**src/rtl/digit_scan_selector.sv**
```systemverilog
// digit_scan_selector: self-scanning CH-channel display selector.
// Holds a per-frame snapshot of the counter bank and steps through the
// channels on a prescaled tick, or follows SEL_IN in manual mode.
// Outputs are registered from the scan index and frame, so they trail an
// index change by one clock. There is no valid/ready handshake: the
// outputs are a continuous, registered display stream.
module digit_scan_selector #(
    parameter  int CH  = 4,
    parameter  int W   = 4,
    parameter  int DIV = 16,
    localparam int SW  = (CH > 1) ? $clog2(CH) : 1
) (
    input  logic              CLK,
    input  logic              RST,
    input  logic [CH*W-1:0]   CNT_BUS,
    input  logic              EN,
    input  logic              MODE,
    input  logic [SW-1:0]     SEL_IN,
    input  logic              LZB,
    output logic [W-1:0]      CNT,
    output logic [SW-1:0]     SEL,
    output logic [CH-1:0]     DIG_EN,
    output logic              BLANK
);

    localparam int PW = (DIV > 1) ? $clog2(DIV) : 1;

    logic [PW-1:0]   pre_q,   pre_d;
    logic [SW-1:0]   idx_q,   idx_d;
    logic [CH*W-1:0] frame_q, frame_d;

    logic [W-1:0]    cnt_q,   cnt_d;
    logic [SW-1:0]   sel_q,   sel_d;
    logic [CH-1:0]   dig_q,   dig_d;
    logic            blank_q, blank_d;

    logic            tick;
    logic            tail_nz;

    assign tick = (pre_q == PW'(DIV - 1));

    // Scan state: prescaler, channel index and frame snapshot.
    always_comb begin
        pre_d   = pre_q;
        idx_d   = idx_q;
        frame_d = frame_q;
        if (EN) begin
            if (MODE) begin
                // Manual wins over any pending tick; the frame is transparent.
                pre_d   = '0;
                idx_d   = (SEL_IN > SW'(CH - 1)) ? SW'(CH - 1) : SEL_IN;
                frame_d = CNT_BUS;
            end else if (tick) begin
                pre_d = '0;
                if (idx_q == SW'(CH - 1)) begin
                    // Frame boundary: the only point the bus is sampled.
                    idx_d   = '0;
                    frame_d = CNT_BUS;
                end else begin
                    idx_d = idx_q + SW'(1);
                end
            end else begin
                pre_d = pre_q + PW'(1);
            end
        end
    end

    // Display outputs derived from the current index and frame.
    always_comb begin
        tail_nz = 1'b0;
        for (int k = 0; k < CH; k++) begin
            if (k >= int'(idx_q) && frame_q[k*W +: W] != '0) begin
                tail_nz = 1'b1;
            end
        end
        cnt_d   = frame_q[int'(idx_q)*W +: W];
        sel_d   = idx_q;
        dig_d   = CH'(1) << idx_q;
        blank_d = LZB && (idx_q != '0) && !tail_nz;
        if (!EN) begin
            // Display dark while disabled; SEL keeps showing the held slot.
            cnt_d   = '0;
            sel_d   = sel_q;
            dig_d   = '0;
            blank_d = 1'b1;
        end
    end

    // State and output registers with asynchronous reset.
    always_ff @(posedge CLK or posedge RST) begin
        if (RST) begin
            pre_q   <= '0;
            idx_q   <= '0;
            frame_q <= '0;
            cnt_q   <= '0;
            sel_q   <= '0;
            dig_q   <= '0;
            blank_q <= 1'b0;
        end else begin
            pre_q   <= pre_d;
            idx_q   <= idx_d;
            frame_q <= frame_d;
            cnt_q   <= cnt_d;
            sel_q   <= sel_d;
            dig_q   <= dig_d;
            blank_q <= blank_d;
        end
    end

    assign CNT    = cnt_q;
    assign SEL    = sel_q;
    assign DIG_EN = dig_q;
    assign BLANK  = blank_q;

endmodule

```
**config.mk**
```make
export PLATFORM = ihp-sg13g2
export DESIGN_NAME = digit_scan_selector
export DESIGN_NICKNAME = d
export VERILOG_FILES = /design/src/rtl/digit_scan_selector.sv
export SDC_FILE = /design/constraint.sdc
export NUM_CORES = 1
export LEC_CHECK = 0
export ABC_AREA = 1
export BUFFER_PORTS_ARGS = -buffer_cell sg13g2_buf_2
export CORE_ASPECT_RATIO = 0.8
export CORE_MARGIN = 20
export CORE_UTILIZATION = 45
export CTS_BUF_LIST = sg13g2_buf_4 sg13g2_buf_8 sg13g2_buf_16
export CTS_CLUSTER_SIZE = 4
export DETAILED_ROUTE_END_ITERATION = 6
export PLACE_DENSITY = 0.73
export REMOVE_ABC_BUFFERS = 1
export SLEW_MARGIN = 20
export SYNTH_ARGS = -nofsm -noshare
export SYNTH_HDL_FRONTEND = slang
export SYNTH_SLANG_ARGS = --single-unit
export TNS_END_PERCENT = 1
```
**constraint.sdc**
```tcl
create_clock -name CLK -period 2.42 [get_ports CLK]
set_input_delay 0.242 -clock CLK [delete_from_list [all_inputs] [get_ports CLK]]
set_output_delay 0.242 -clock CLK [all_outputs]
set_load 0.1 [all_outputs]
```
Word-level counts from Yosys, hierarchy flattened

Cells that the tools add are included.

Bits in registers: 33
Bits of input ports: 23
Output and inout bits: 11
Word-level logic and storage cells: 46

Add/subtract/negate cells: 2
Magnitude comparators: 3
Equal/unequal tests: 2
Shift operators: 2
Multiplexer cells: 15
Reductions and logical operators: 15

Operator list:

| kind                | number |
|---|---|
| $mux 16             | 3 |
| $mux 4              | 4 |
| $reduce_bool 4->1   | 4 |
| $shiftx 16x5->4     | 1 |
| $mux 2              | 3 |
| $reduce_bool 2->1   | 3 |
| $logic_and 1x1->1   | 5 |
| $mux 1              | 5 |
| $add 4x1->4 const B | 1 |
| $eq 4x4->1 const B  | 1 |
| $ge 1x2->1 const A  | 2 |
| $shl 1x2->4 const A | 1 |
| $reduce_and 3->1    | 1 |
| $add 2x1->2 const B | 1 |
| $eq 2x2->1 const B  | 1 |
| $ge 2x2->1 const A  | 1 |
| $reduce_and 2->1    | 1 |
| $logic_not 1->1     | 1 |

Longest topological paths before layout

Gate-level depths: netlist (run 1).

Depth in word-level cells: 9
Mapped depth: 9
Mapped depth without buffers: 7

Least setup slack after synthesis (run 1)

Ideal clock, no wire load.

Kind: register to register
From: reg pre_q[0]
To: reg frame_q[5]
Library setup time: 0.118 ns
Arrival: 0.762 ns
Required time: 2.302 ns
Path slack: 1.540 ns
Stages on the path, launching flop included: 10
Buffers on the path: 2
Clock period less this slack: 0.880 ns
Cells stage by stage: dfrbpq_1 nand2_2 nor2b_2 nand2_2 nand2_2 nand3_1 buf_4 buf_8 nand2_2 nand2_2

Cells in the longest elaborated chain, start to end: 3

Ends and longest elaborated chain:

| item                        | RTL line | source |
|---|---|---|
| start: declaration          | 28       | `logic [PW-1:0] pre_q, pre_d;` |
| start signal: assignment    | 100      | `pre_q <= pre_d;` |
| $eq 4x4->1                  | 40       | `assign tick = (pre_q == PW'(DIV - 1));` |
| $reduce_bool 2->1 (no line) | --       |  |
| $reduce_and 3->1 (no line)  | --       |  |
| end signal: assignment      | 102      | `frame_q <= frame_d;` |
| end: declaration            | 30       | `logic [CH*W-1:0] frame_q, frame_d;` |

No other way between the ends.
A chain may end at the register's enable or synchronous reset.

Final worst setup path (run 1)

From: reg idx_q[1]
To: reg frame_q[11]

Cells in the longest elaborated chain, start to end: 3

Ends and longest elaborated chain:

| item                        | RTL line | source |
|---|---|---|
| start: declaration          | 29       | `logic [SW-1:0] idx_q, idx_d;` |
| start signal: assignment    | 101      | `idx_q <= idx_d;` |
| $eq 2x2->1                  | 55       | `if (idx_q == SW'(CH - 1)) begin` |
| $reduce_bool 2->1 (no line) | --       |  |
| $reduce_and 3->1 (no line)  | --       |  |

No other way between the ends.

==> results of run 1 <==
==> sequential cells by signal, indices dropped and copies added, names as in the netlist <==
register and flops:
CNT 4, SEL 2, DIG_EN 4, BLANK 1, pre_q 4, frame_q 16
idx_q 2
==> worst paths after layout <==
check / startpoint / depth (start not counted) / endpoint / slack [ns]
hold reg to reg: frame_q[0] / 2 / frame_q[0] / 0.29
setup / recovery: idx_q[1] / 7 / frame_q[11] / 1.35
max in group asynchronous: RST / 4 / frame_q[13] / 1.52
hold / removal: EN / 2 / BLANK / 0.19
setup reg to reg: idx_q[1] / 7 / frame_q[11] / 1.35
min in group asynchronous: RST / 2 / pre_q[0] / 0.35
==> synth_stat cells <==
cell type	number
dfrbpq_1	33
nor2_1	12
buf_2	3
inv_1	8
nand2b_1	1
a22oi_1	8
nand4_1	16
buf_8	3
nand3b_1	1
o21ai_1	5
nand2_1	21
nor2b_2	1
a21oi_1	12
nor3_1	6
buf_4	1
buf_1	2
nand2_2	25
nand3_1	2
==> metal layers <==
| metal | vias to the layer above | global-route usage, % |
|---|---|---|
| Metal1 | 684 | - |
| Metal2 | 574 | 13.1 |
| Metal3 | 26 | 8.81 |
| Metal4 | 0 | 0 |
| Metal5 | - | 0 |
==> worst register-to-register path: cells and delay by family, from the launching register on <==
| family | cells | stage delay (ns) |
|---|---|---|
| buffers and inverters | 2 | 0.36 |
| DFF | 1 | 0.19 |
| and+or+nand+nor | 5 | 0.41 |
==> stage by stage <==
stage	std cells	hold slack (ns)	area, um^2	setup slack [ns]
after floorplan	151	0.264	2690	1.15
after global placement	201	0.275	3120	1.29
after detailed placement	201	0.286	3120	1.25
after CTS	217	0.186	3290	1.35
after global routing	217	0.181	3290	1.21
final	217	0.194	3290	1.35
==> cell type report <==
cell class	count	area share, %
clock buffers	9	3.98
clock inverters	7	1.16
inverters	8	1.33
repair buffers	50	12.9
flip-flops and latches	33	49.2
multi-input cells	110	31.5
==> cell usage in the layout, fill, tap and decap left out <==
| cell | synthesis | routed |
|---|---|---|
| nand3b_1 | 1 | 1 |
| inv_1 | 8 | 15 |
| nand2_2 | 25 | 25 |
| a21oi_1 | 12 | 12 |
| nand3_1 | 2 | 2 |
| buf_4 | 1 | 9 |
| buf_2 | 3 | 33 |
| dfrbpq_1 | 33 | 33 |
| nor3_1 | 6 | 6 |
| o21ai_1 | 5 | 5 |
| a22oi_1 | 8 | 8 |
| nand4_1 | 16 | 16 |
| nor2_1 | 12 | 12 |
| nand2b_1 | 1 | 1 |
| nand2_1 | 21 | 21 |
| nor2b_2 | 1 | 1 |
| buf_1 | 2 | 17 |
==> power by group through the flow <==
| stage | clock [mW] | sequential, mW | combinational, mW |
|---|---|---|---|
| after floorplan | 0 | 0.993 | 0.104 |
| after global placement | 0 | 0.912 | 0.258 |
| after detailed placement | 0 | 0.914 | 0.265 |
| after CTS | 0.281 | 0.907 | 0.266 |
| after global routing | 0.307 | 0.915 | 0.286 |
| final | 0.271 | 0.907 | 0.264 |
==> cells by family (layout without fill, tap and decap cells) <==
kind of cell           count (synthesis)  count (layout)  share of synthesized area (%)
and+or+nand+nor                       85              85                           28.1
AOI/OAI and AO/OA                     25              25                           8.54
DFF                                   33              33                           57.3
buffers and inverters                 17              74                           6.05
==> results.json, run 1 <==
{
  "run_status": "finished, final reports clean",
  "leakagePower_nw": 184,
  "min-delay-path-class": "in -> reg",
  "wl_metal4_um": 85,
  "drt_iter0_drc": 69,
  "wl_metal3_mm": 2.30,
  "critPathMaxFanout": 8,
  "syn_area_um2": 2820,
  "track_usage_pct": 5.36,
  "path_clk_slew_ns": 0.04,
  "synth_area_per_cell_um2": 17.6,
  "synth_top_cell_area_share_pct": 57.3,
  "cp_top_family": "simple AND/OR/NAND/NOR gates",
  "synth-seq-area-share_pct": 57.3,
  "skew_ns": 0.00413,
  "syn_inst": 160,
  "critical-path-slowest-cell": "buf_1",
  "fanout_violations": 0,
  "detailed_place_hpwl_mm": 3.99,
  "core_um2": 6010,
  "vias": 1284,
  "swShare_pct": 24.4,
  "die_x_um": 129,
  "clock_path_buffers": 2,
  "finalSetupViolations": 0,
  "slew_viol_final": 0,
  "detail_route.wl_per_cell_um": 23.4,
  "drive_gt1_share_pct": 31.3,
  "p_int_mw": 1.09,
  "wl_metal2_mm": 2.71,
  "netSwitchingPower_mw": 0.352,
  "slowest_delay_ns": 0.20,
  "cts_num_sinks": 33,
  "p_total_mw": 1.44,
  "ioPinCount": 34,
  "synth.area.top_cells": "dfrbpq_1, nand2_2, nand4_1",
  "p_per_area_nw_per_um2": 439,
  "worst_slew_pin_slew_ns": 0.219,
  "place_congestion": 0.495,
  "crit_arrival_ns": 1.18,
  "setup_tns_ns": 0,
  "numPortBuffers": 33,
  "hold_buffers": 0,
  "end_kind": "register",
  "cts_buffers": 9,
  "drc_errors": 0,
  "ant_nets": 0,
  "synth_cell_type_count": 18,
  "max-vdd-ir-drop_mv": 2.97,
  "routed.top_layer": "Metal4",
  "diodes": 0,
  "final_util_pct": 54.7,
  "grt_pass1_wl_mm": 8.20,
  "die_h_um": 111,
  "clkLatencyLatePin_ns": 0.22,
  "htreeDepth": 3,
  "p_comb_share_pct": 18.3,
  "dieArea_um2": 14200,
  "nets": 235,
  "via_per_inst": 5.92,
  "yosysTopAreaCell": "dfrbpq_1",
  "grt.overflow.total": 0,
  "multiInputGateArea_um2": 1030,
  "ctsResizeCount": 0,
  "seq_power_share_pct": 62.9,
  "crit_chain": "nand2_2, nand2_2, buf_1, nand3_1, buf_1, nand2_1, nand2_1",
  "seqCellArea_um2": 1620,
  "drt_pass1_iterations": 4,
  "worst_setup_path_start_kind": "register",
  "postCtsSetupRepairBufs": 0,
  "fillers": 353,
  "antenna_found_initial": 0,
  "row_count": 18,
  "fmaxAchievable_ghz": 0.935,
  "drt-total-wl_mm": 5.09,
  "finalCritPeriodShare_pct": 44.2,
  "worstSetupPathType": "reg -> reg",
  "clock-root-buffer": "buf_4",
  "period_needed_ns": 1.07,
  "synth_seq_cells": 33,
  "drv_cap": 0,
  "slew_headroom_pct": 91.2,
  "cts_tree": "done",
  "initial_core_util_pct": 47.0,
  "crit_required_ns": 2.53,
  "yosys_warnings": 1,
  "clockPowerShare_pct": 18.8,
  "nWellTaps": 0,
  "crit_buf_inv": 2,
  "rsz0062_at_grt": "no",
  "grt_max_degree": 9,
  "area_growth_syn_to_layout_pct": 16.5,
  "grt_pass1_vias": 1326,
  "hold_violations": 0
}
No activity file was read; power rests on OpenSTA's default activity.
==> inputs of run 2 (changes only) <==
PLACE_DENSITY = 0.75   (was 0.73)
clock period = 0.9 ns   (was 2.42 ns; I/O delays follow)
==> run 2 against run 1 <==
Compared with the run above: the flow now finishes with violations (setup timing); register-to-register slack got worse by 1.4 ns; final cell count rose by 5.5%; total power rose to 2.8 times the previous value; critical path type unchanged.
==> results.json, run 2 (synthesis results as in run 1) <==
{
  "run_status": "complete, but fails checks",
  "violations": "setup timing",
  "p_per_area_nw_per_um2": 1130,
  "worst_slew_pin_slew_ns": 0.221,
  "drv_cap": 0,
  "routed.top_layer": "Metal5",
  "grt_pass1_vias": 1356,
  "dp.cells": 207,
  "wl_metal3_mm": 2.39,
  "hold_buffers": 0,
  "final_cells": 229,
  "ant_nets": 0,
  "detail_route.wl_per_cell_um": 24.7,
  "max-vdd-ir-drop_mv": 7.57,
  "drc_errors": 0,
  "dieArea_um2": 14200,
  "worstSetupPathType": "reg -> reg",
  "fmaxAchievable_ghz": 1.09,
  "initial_core_util_pct": 47.0,
  "die_h_um": 111,
  "crit_path_start": "pre_q[0]",
  "slew_viol_final": 0,
  "skew_ns": 0.00611,
  "path_clk_slew_ns": 0.04,
  "whs_path_depth": 3,
  "place_congestion": 0.485,
  "nWellTaps": 0,
  "crit_required_ns": 1.00,
  "clock-root-buffer": "buf_4",
  "crit_arrival_ns": 1.02,
  "fanout_violations": 0,
  "cts_buffers": 9,
  "drt-total-wl_mm": 5.67,
  "finalCritPeriodShare_pct": 102,
  "htreeDepth": 3,
  "critical-path-slowest-cell": "dfrbpq_2",
  "holdPathEnd": "frame_q[12]",
  "hold_violations": 0,
  "dpl_cell_area_um2": 3230,
  "largest_register_ffs": 16,
  "drt_iter0_drc": 121,
  "period_needed_ns": 0.919,
  "detailed_place_hpwl_mm": 4.24,
  "clock_path_buffers": 2,
  "via_per_inst": 6.03,
  "clkLatencyLatePin_ns": 0.22,
  "end_kind": "register",
  "grt_max_degree": 9,
  "hold_start": "CNT_BUS[12]",
  "min-delay-path-class": "in -> reg",
  "nets": 247,
  "grt.overflow.total": 0,
  "track_usage_pct": 5.66,
  "rsz0062_at_grt": "yes",
  "numPortBuffers": 33,
  "finalSetupViolations": 14,
  "ioPinCount": 34,
  "grt_pass1_wl_mm": 8.75,
  "r2r_start": "pre_q[0]",
  "final_cell_mix": "buf_2, nand2_2, dfrbpq_1",
  "vias": 1380,
  "cts_tree": "done",
  "r2r_slack_ns": -0.02,
  "fin_ws_ns": -0.0193,
  "crit_chain": "nand2_2, nor2b_2, nand2_2, nand2_2, nand3_1, buf_4, buf_8, nand2_2, nand2_2",
  "worst_setup_path_start_kind": "register",
  "diodes": 0,
  "drt_pass1_iterations": 4,
  "drive_gt1_share_pct": 40.6,
  "antenna_found_initial": 0,
  "row_count": 18,
  "slowest_delay_ns": 0.19,
  "area_growth_syn_to_layout_pct": 24.6,
  "top_register": "frame_q",
  "fin_area_um2": 3510,
  "critPathMaxFanout": 6,
  "ff2ff_path_depth": 9,
  "mostFrequentLayoutCell": "buf_2",
  "slew_headroom_pct": 91.2,
  "cts_num_sinks": 33,
  "leakagePower_nw": 180,
  "wl_metal4_um": 325,
  "crit_top_cell": "nand2_2",
  "r2r_end": "frame_q[2]",
  "core_um2": 6010,
  "wl_metal2_mm": 2.95,
  "die_x_um": 129
}
run 2: how the worst max path moves through the flow:
stage,depth (start not counted),to,slack [ns]
after floorplan,7,frame_q[10],-0.37
after global placement,8,frame_q[11],0.03
after detailed placement,8,frame_q[13],-0.04
after CTS,7,frame_q[2],-0.01
after global routing,9,frame_q[2],-0.07
final,9,frame_q[2],-0.02
run 2: cell type report:
class                      instances  area, um^2
timing repair buffer              62         619
clock inverter                     7        38.1
inverter                           8        43.5
multi-input combinational        110        1060
sequential                        33        1620
fill                             319        2490
clock buffer                       9         131
run 2: through the flow:
| stage | setup WS (ns) | hold slack, ns | setup TNS, ns | power [mW] | utilization (%) |
|---|---|---|---|---|---|
| 2_1_floorplan | -0.368 | 0.159 | -5.74 | 2.95 | - |
| 3_3_place_gp | 0.0285 | 0.272 | 0 | 3.18 | 53.8 |
| 3_5_place_dp | -0.0425 | 0.275 | -0.300 | 3.21 | 53.8 |
| 4_1_cts | -0.0105 | 0.0437 | -0.0266 | 3.97 | 57.3 |
| 5_1_grt | -0.0697 | 0.0385 | -0.819 | 4.14 | 58.5 |
| 6_report | -0.0193 | 0.0519 | -0.0947 | 3.99 | 58.5 |
run 2: power by group:
part	switching, mW	internal (mW)	total (mW)
sequential	0.123	2.33	2.45
combinational	0.522	0.268	0.790
clock	0.356	0.389	0.745
run 2: layer usage:
metal   track usage [%]  vias up
Metal1                -      704
Metal2             14.6      605
Metal3             8.68       69
Metal4                0        2
Metal5                0        -
run 2: worst max-delay path: cells and delay by family, from the launching register on:
family        cells  cell delay (ns)
buf+inv           2             0.21
simple gates      7             0.41
flops             1             0.19
run 2: what timing repair did:
item / in CTS / in global routing
hold endpoints to repair: 0 / 0
setup endpoints to repair: 16 / 22
resized for setup: 2 / 14
setup buffers: 5 / 1
pin swaps: 0 / 2
==> inputs of run 3 (changes only) <==
clock period = 0.8 ns   (was 0.9 ns; I/O delays follow)
==> run 3 against run 2 <==
Compared with the run above: the flow still finishes with violations (setup timing); first-iteration DRC count fell by 68%; cell area rose by 1.3%; sequential power up 12%; clock skew up 0.00079 ns; critical path type unchanged; critical endpoint is now frame_q[12]; largest cell class unchanged.
==> results.json, run 3 (synthesis results as in run 1) <==
{
  "run_status": "complete, but fails checks",
  "clock_path_buffers": 2,
  "top_register": "frame_q",
  "die_h_um": 111,
  "crit_buf_inv": 2,
  "vias": 1348,
  "nets": 257,
  "grt_use_metal3_pct": 8.89,
  "slew_headroom_pct": 91.3,
  "row_count": 18,
  "ioPinCount": 34,
  "fillers": 321,
  "area_growth_syn_to_layout_pct": 26.2,
  "crit_arrival_ns": 1.00,
  "htreeDepth": 3,
  "violations": "setup timing",
  "finalSetupViolations": 20,
  "dpl_cell_area_um2": 3290,
  "finalCritPeriodShare_pct": 112,
  "busiest_layer": "Metal2",
  "cts_tree": "done",
  "rsz0062_at_grt": "yes",
  "p_comb_share_pct": 20.1,
  "leakagePower_nw": 174,
  "drt-total-wl_mm": 5.53,
  "grt_pass1_vias": 1419,
  "place_congestion": 0.490,
  "grt.overflow.total": 0,
  "hold_slack_ns": 0.0351,
  "crit_chain": "nand2_2, nor2b_2, nand2_2, nand2_2, nand3_1, buf_4, buf_8, nand2_1, nand2_1",
  "crit_required_ns": 0.90,
  "initial_core_util_pct": 47.0,
  "grt_use_metal4_pct": 0.327,
  "track_usage_pct": 5.74,
  "drt_iter0_drc": 39,
  "cp_top_family": "simple AND/OR/NAND/NOR gates",
  "grt_pass1_wl_mm": 8.99,
  "dieArea_um2": 14200,
  "worst_setup_path_start_kind": "register",
  "fanout_violations": 0,
  "critPathMaxFanout": 8,
  "final_cell_mix": "buf_2, dfrbpq_1, nand2_2",
  "mostFrequentLayoutCell": "buf_2",
  "fmaxAchievable_ghz": 1.12,
  "swShare_pct": 24.9,
  "worst_slew_pin_slew_ns": 0.219,
  "clkLatencyLatePin_ns": 0.22,
  "slowest_delay_ns": 0.19,
  "cts_num_sinks": 33,
  "numPortBuffers": 33,
  "drc_errors": 0,
  "die_x_um": 129,
  "slew_viol_final": 0,
  "clockPowerShare_pct": 18.6,
  "fin_area_um2": 3560,
  "dp_slack_ns": -0.107,
  "worstSetupPathType": "reg -> reg",
  "grt_use_metal2_pct": 14.4,
  "nWellTaps": 0,
  "clock-root-buffer": "buf_4",
  "detailed_place_hpwl_mm": 4.32,
  "largest_register_ffs": 16,
  "max-vdd-ir-drop_mv": 10.7,
  "hold_violations": 0,
  "fin_ws_ns": -0.0941,
  "min-delay-path-class": "in -> reg",
  "drive_gt1_share_pct": 37.2,
  "diodes": 0,
  "netSwitchingPower_mw": 1.12,
  "crit_top_cell": "nand2_2",
  "end_kind": "register",
  "path_clk_slew_ns": 0.04,
  "drt_pass1_iterations": 4,
  "antenna_found_initial": 0,
  "drv_cap": 0,
  "via_per_inst": 5.64,
  "p_int_mw": 3.37,
  "cts_buffers": 9,
  "detail_route.wl_per_cell_um": 23.1,
  "ant_nets": 0,
  "core_um2": 6010,
  "critical-path-slowest-cell": "dfrbpq_1",
  "skew_ns": 0.00689,
  "grt_max_degree": 9,
  "p_per_area_nw_per_um2": 1260,
  "seq_power_share_pct": 61.3,
  "period_needed_ns": 0.894
}
[run 3: changes by cell type in the layout (fill, tap and decap cells not counted)]
cell and change:
nor2_2 -2, buf_1 +9, buf_8 -1, dfrbpq_2 -2, dfrbpq_1 +2, nor2_1 +2
buf_2 +2, nand2_2 -1, nand2_1 +1
[run 3: timing repair]
item | in CTS | in global routing
setup endpoints to repair | 20 | 24
gates resized for setup | 4 | 8
hold buffers | 0 | 0
pin swaps | 1 | 2
gates cloned | 0 | 0
setup buffers | 4 | 3
[run 3: through the flow]
stage / TNS (ns) / cells / total power [mW] / utilization, %
floorplan: -9.33 / 151 / 3.32 / -
global placement: -0.709 / 216 / 3.59 / 54.7
detailed placement: -1.43 / 216 / 3.63 / 54.7
CTS: -1.31 / 236 / 4.48 / 58.2
global route: -3.08 / 239 / 4.67 / 59.2
finish: -1.40 / 239 / 4.48 / 59.2
[run 3: worst paths after layout]
path / start / end / slack, ns / cells past startpoint
setup / recovery: pre_q[0] / frame_q[12] / -0.09 / 9
hold / removal: CNT_BUS[14] / frame_q[14] / 0.04 / 3
setup reg to reg: pre_q[0] / frame_q[12] / -0.09 / 9
hold reg to reg: frame_q[7] / frame_q[7] / 0.29 / 2
max in group asynchronous: RST / CNT[3] / 0.41 / 4
min in group asynchronous: RST / frame_q[9] / 0.20 / 3
[run 3: worst reg2reg max path: stages (launching register included)]
cell and delay, ns:
dfrbpq_1 0.19, nand2_2 0.05, nor2b_2 0.06, nand2_2 0.05
nand2_2 0.05, nand3_1 0.09, buf_4 0.11, buf_8 0.09
nand2_1 0.04, nand2_1 0.05
[run 3: area by class of cell]
class                   instances  area [um^2]  area share [%]
flip-flops and latches         33         1620            45.5
multi-input cells             110         1050            29.5
repair buffers                 72          679            19.1
clock buffers                   9          131            3.67
inverters                       8         43.5            1.22
clock inverters                 7         38.1            1.07
[run 3: per-layer routing]
layer	share of wire, %	wire, um
Metal5	0	0
Metal4	2.5	140
Metal3	43	2380
Metal2	54	3010
[run 3: power by group through the flow]
stage / combinational, mW / sequential, mW / clock (mW)
CTS: 0.885 / 2.75 / 0.850
global placement: 0.839 / 2.75 / 0
finish: 0.902 / 2.75 / 0.835
detailed placement: 0.866 / 2.77 / 0
floorplan: 0.314 / 3.00 / 0
global route: 0.984 / 2.77 / 0.916
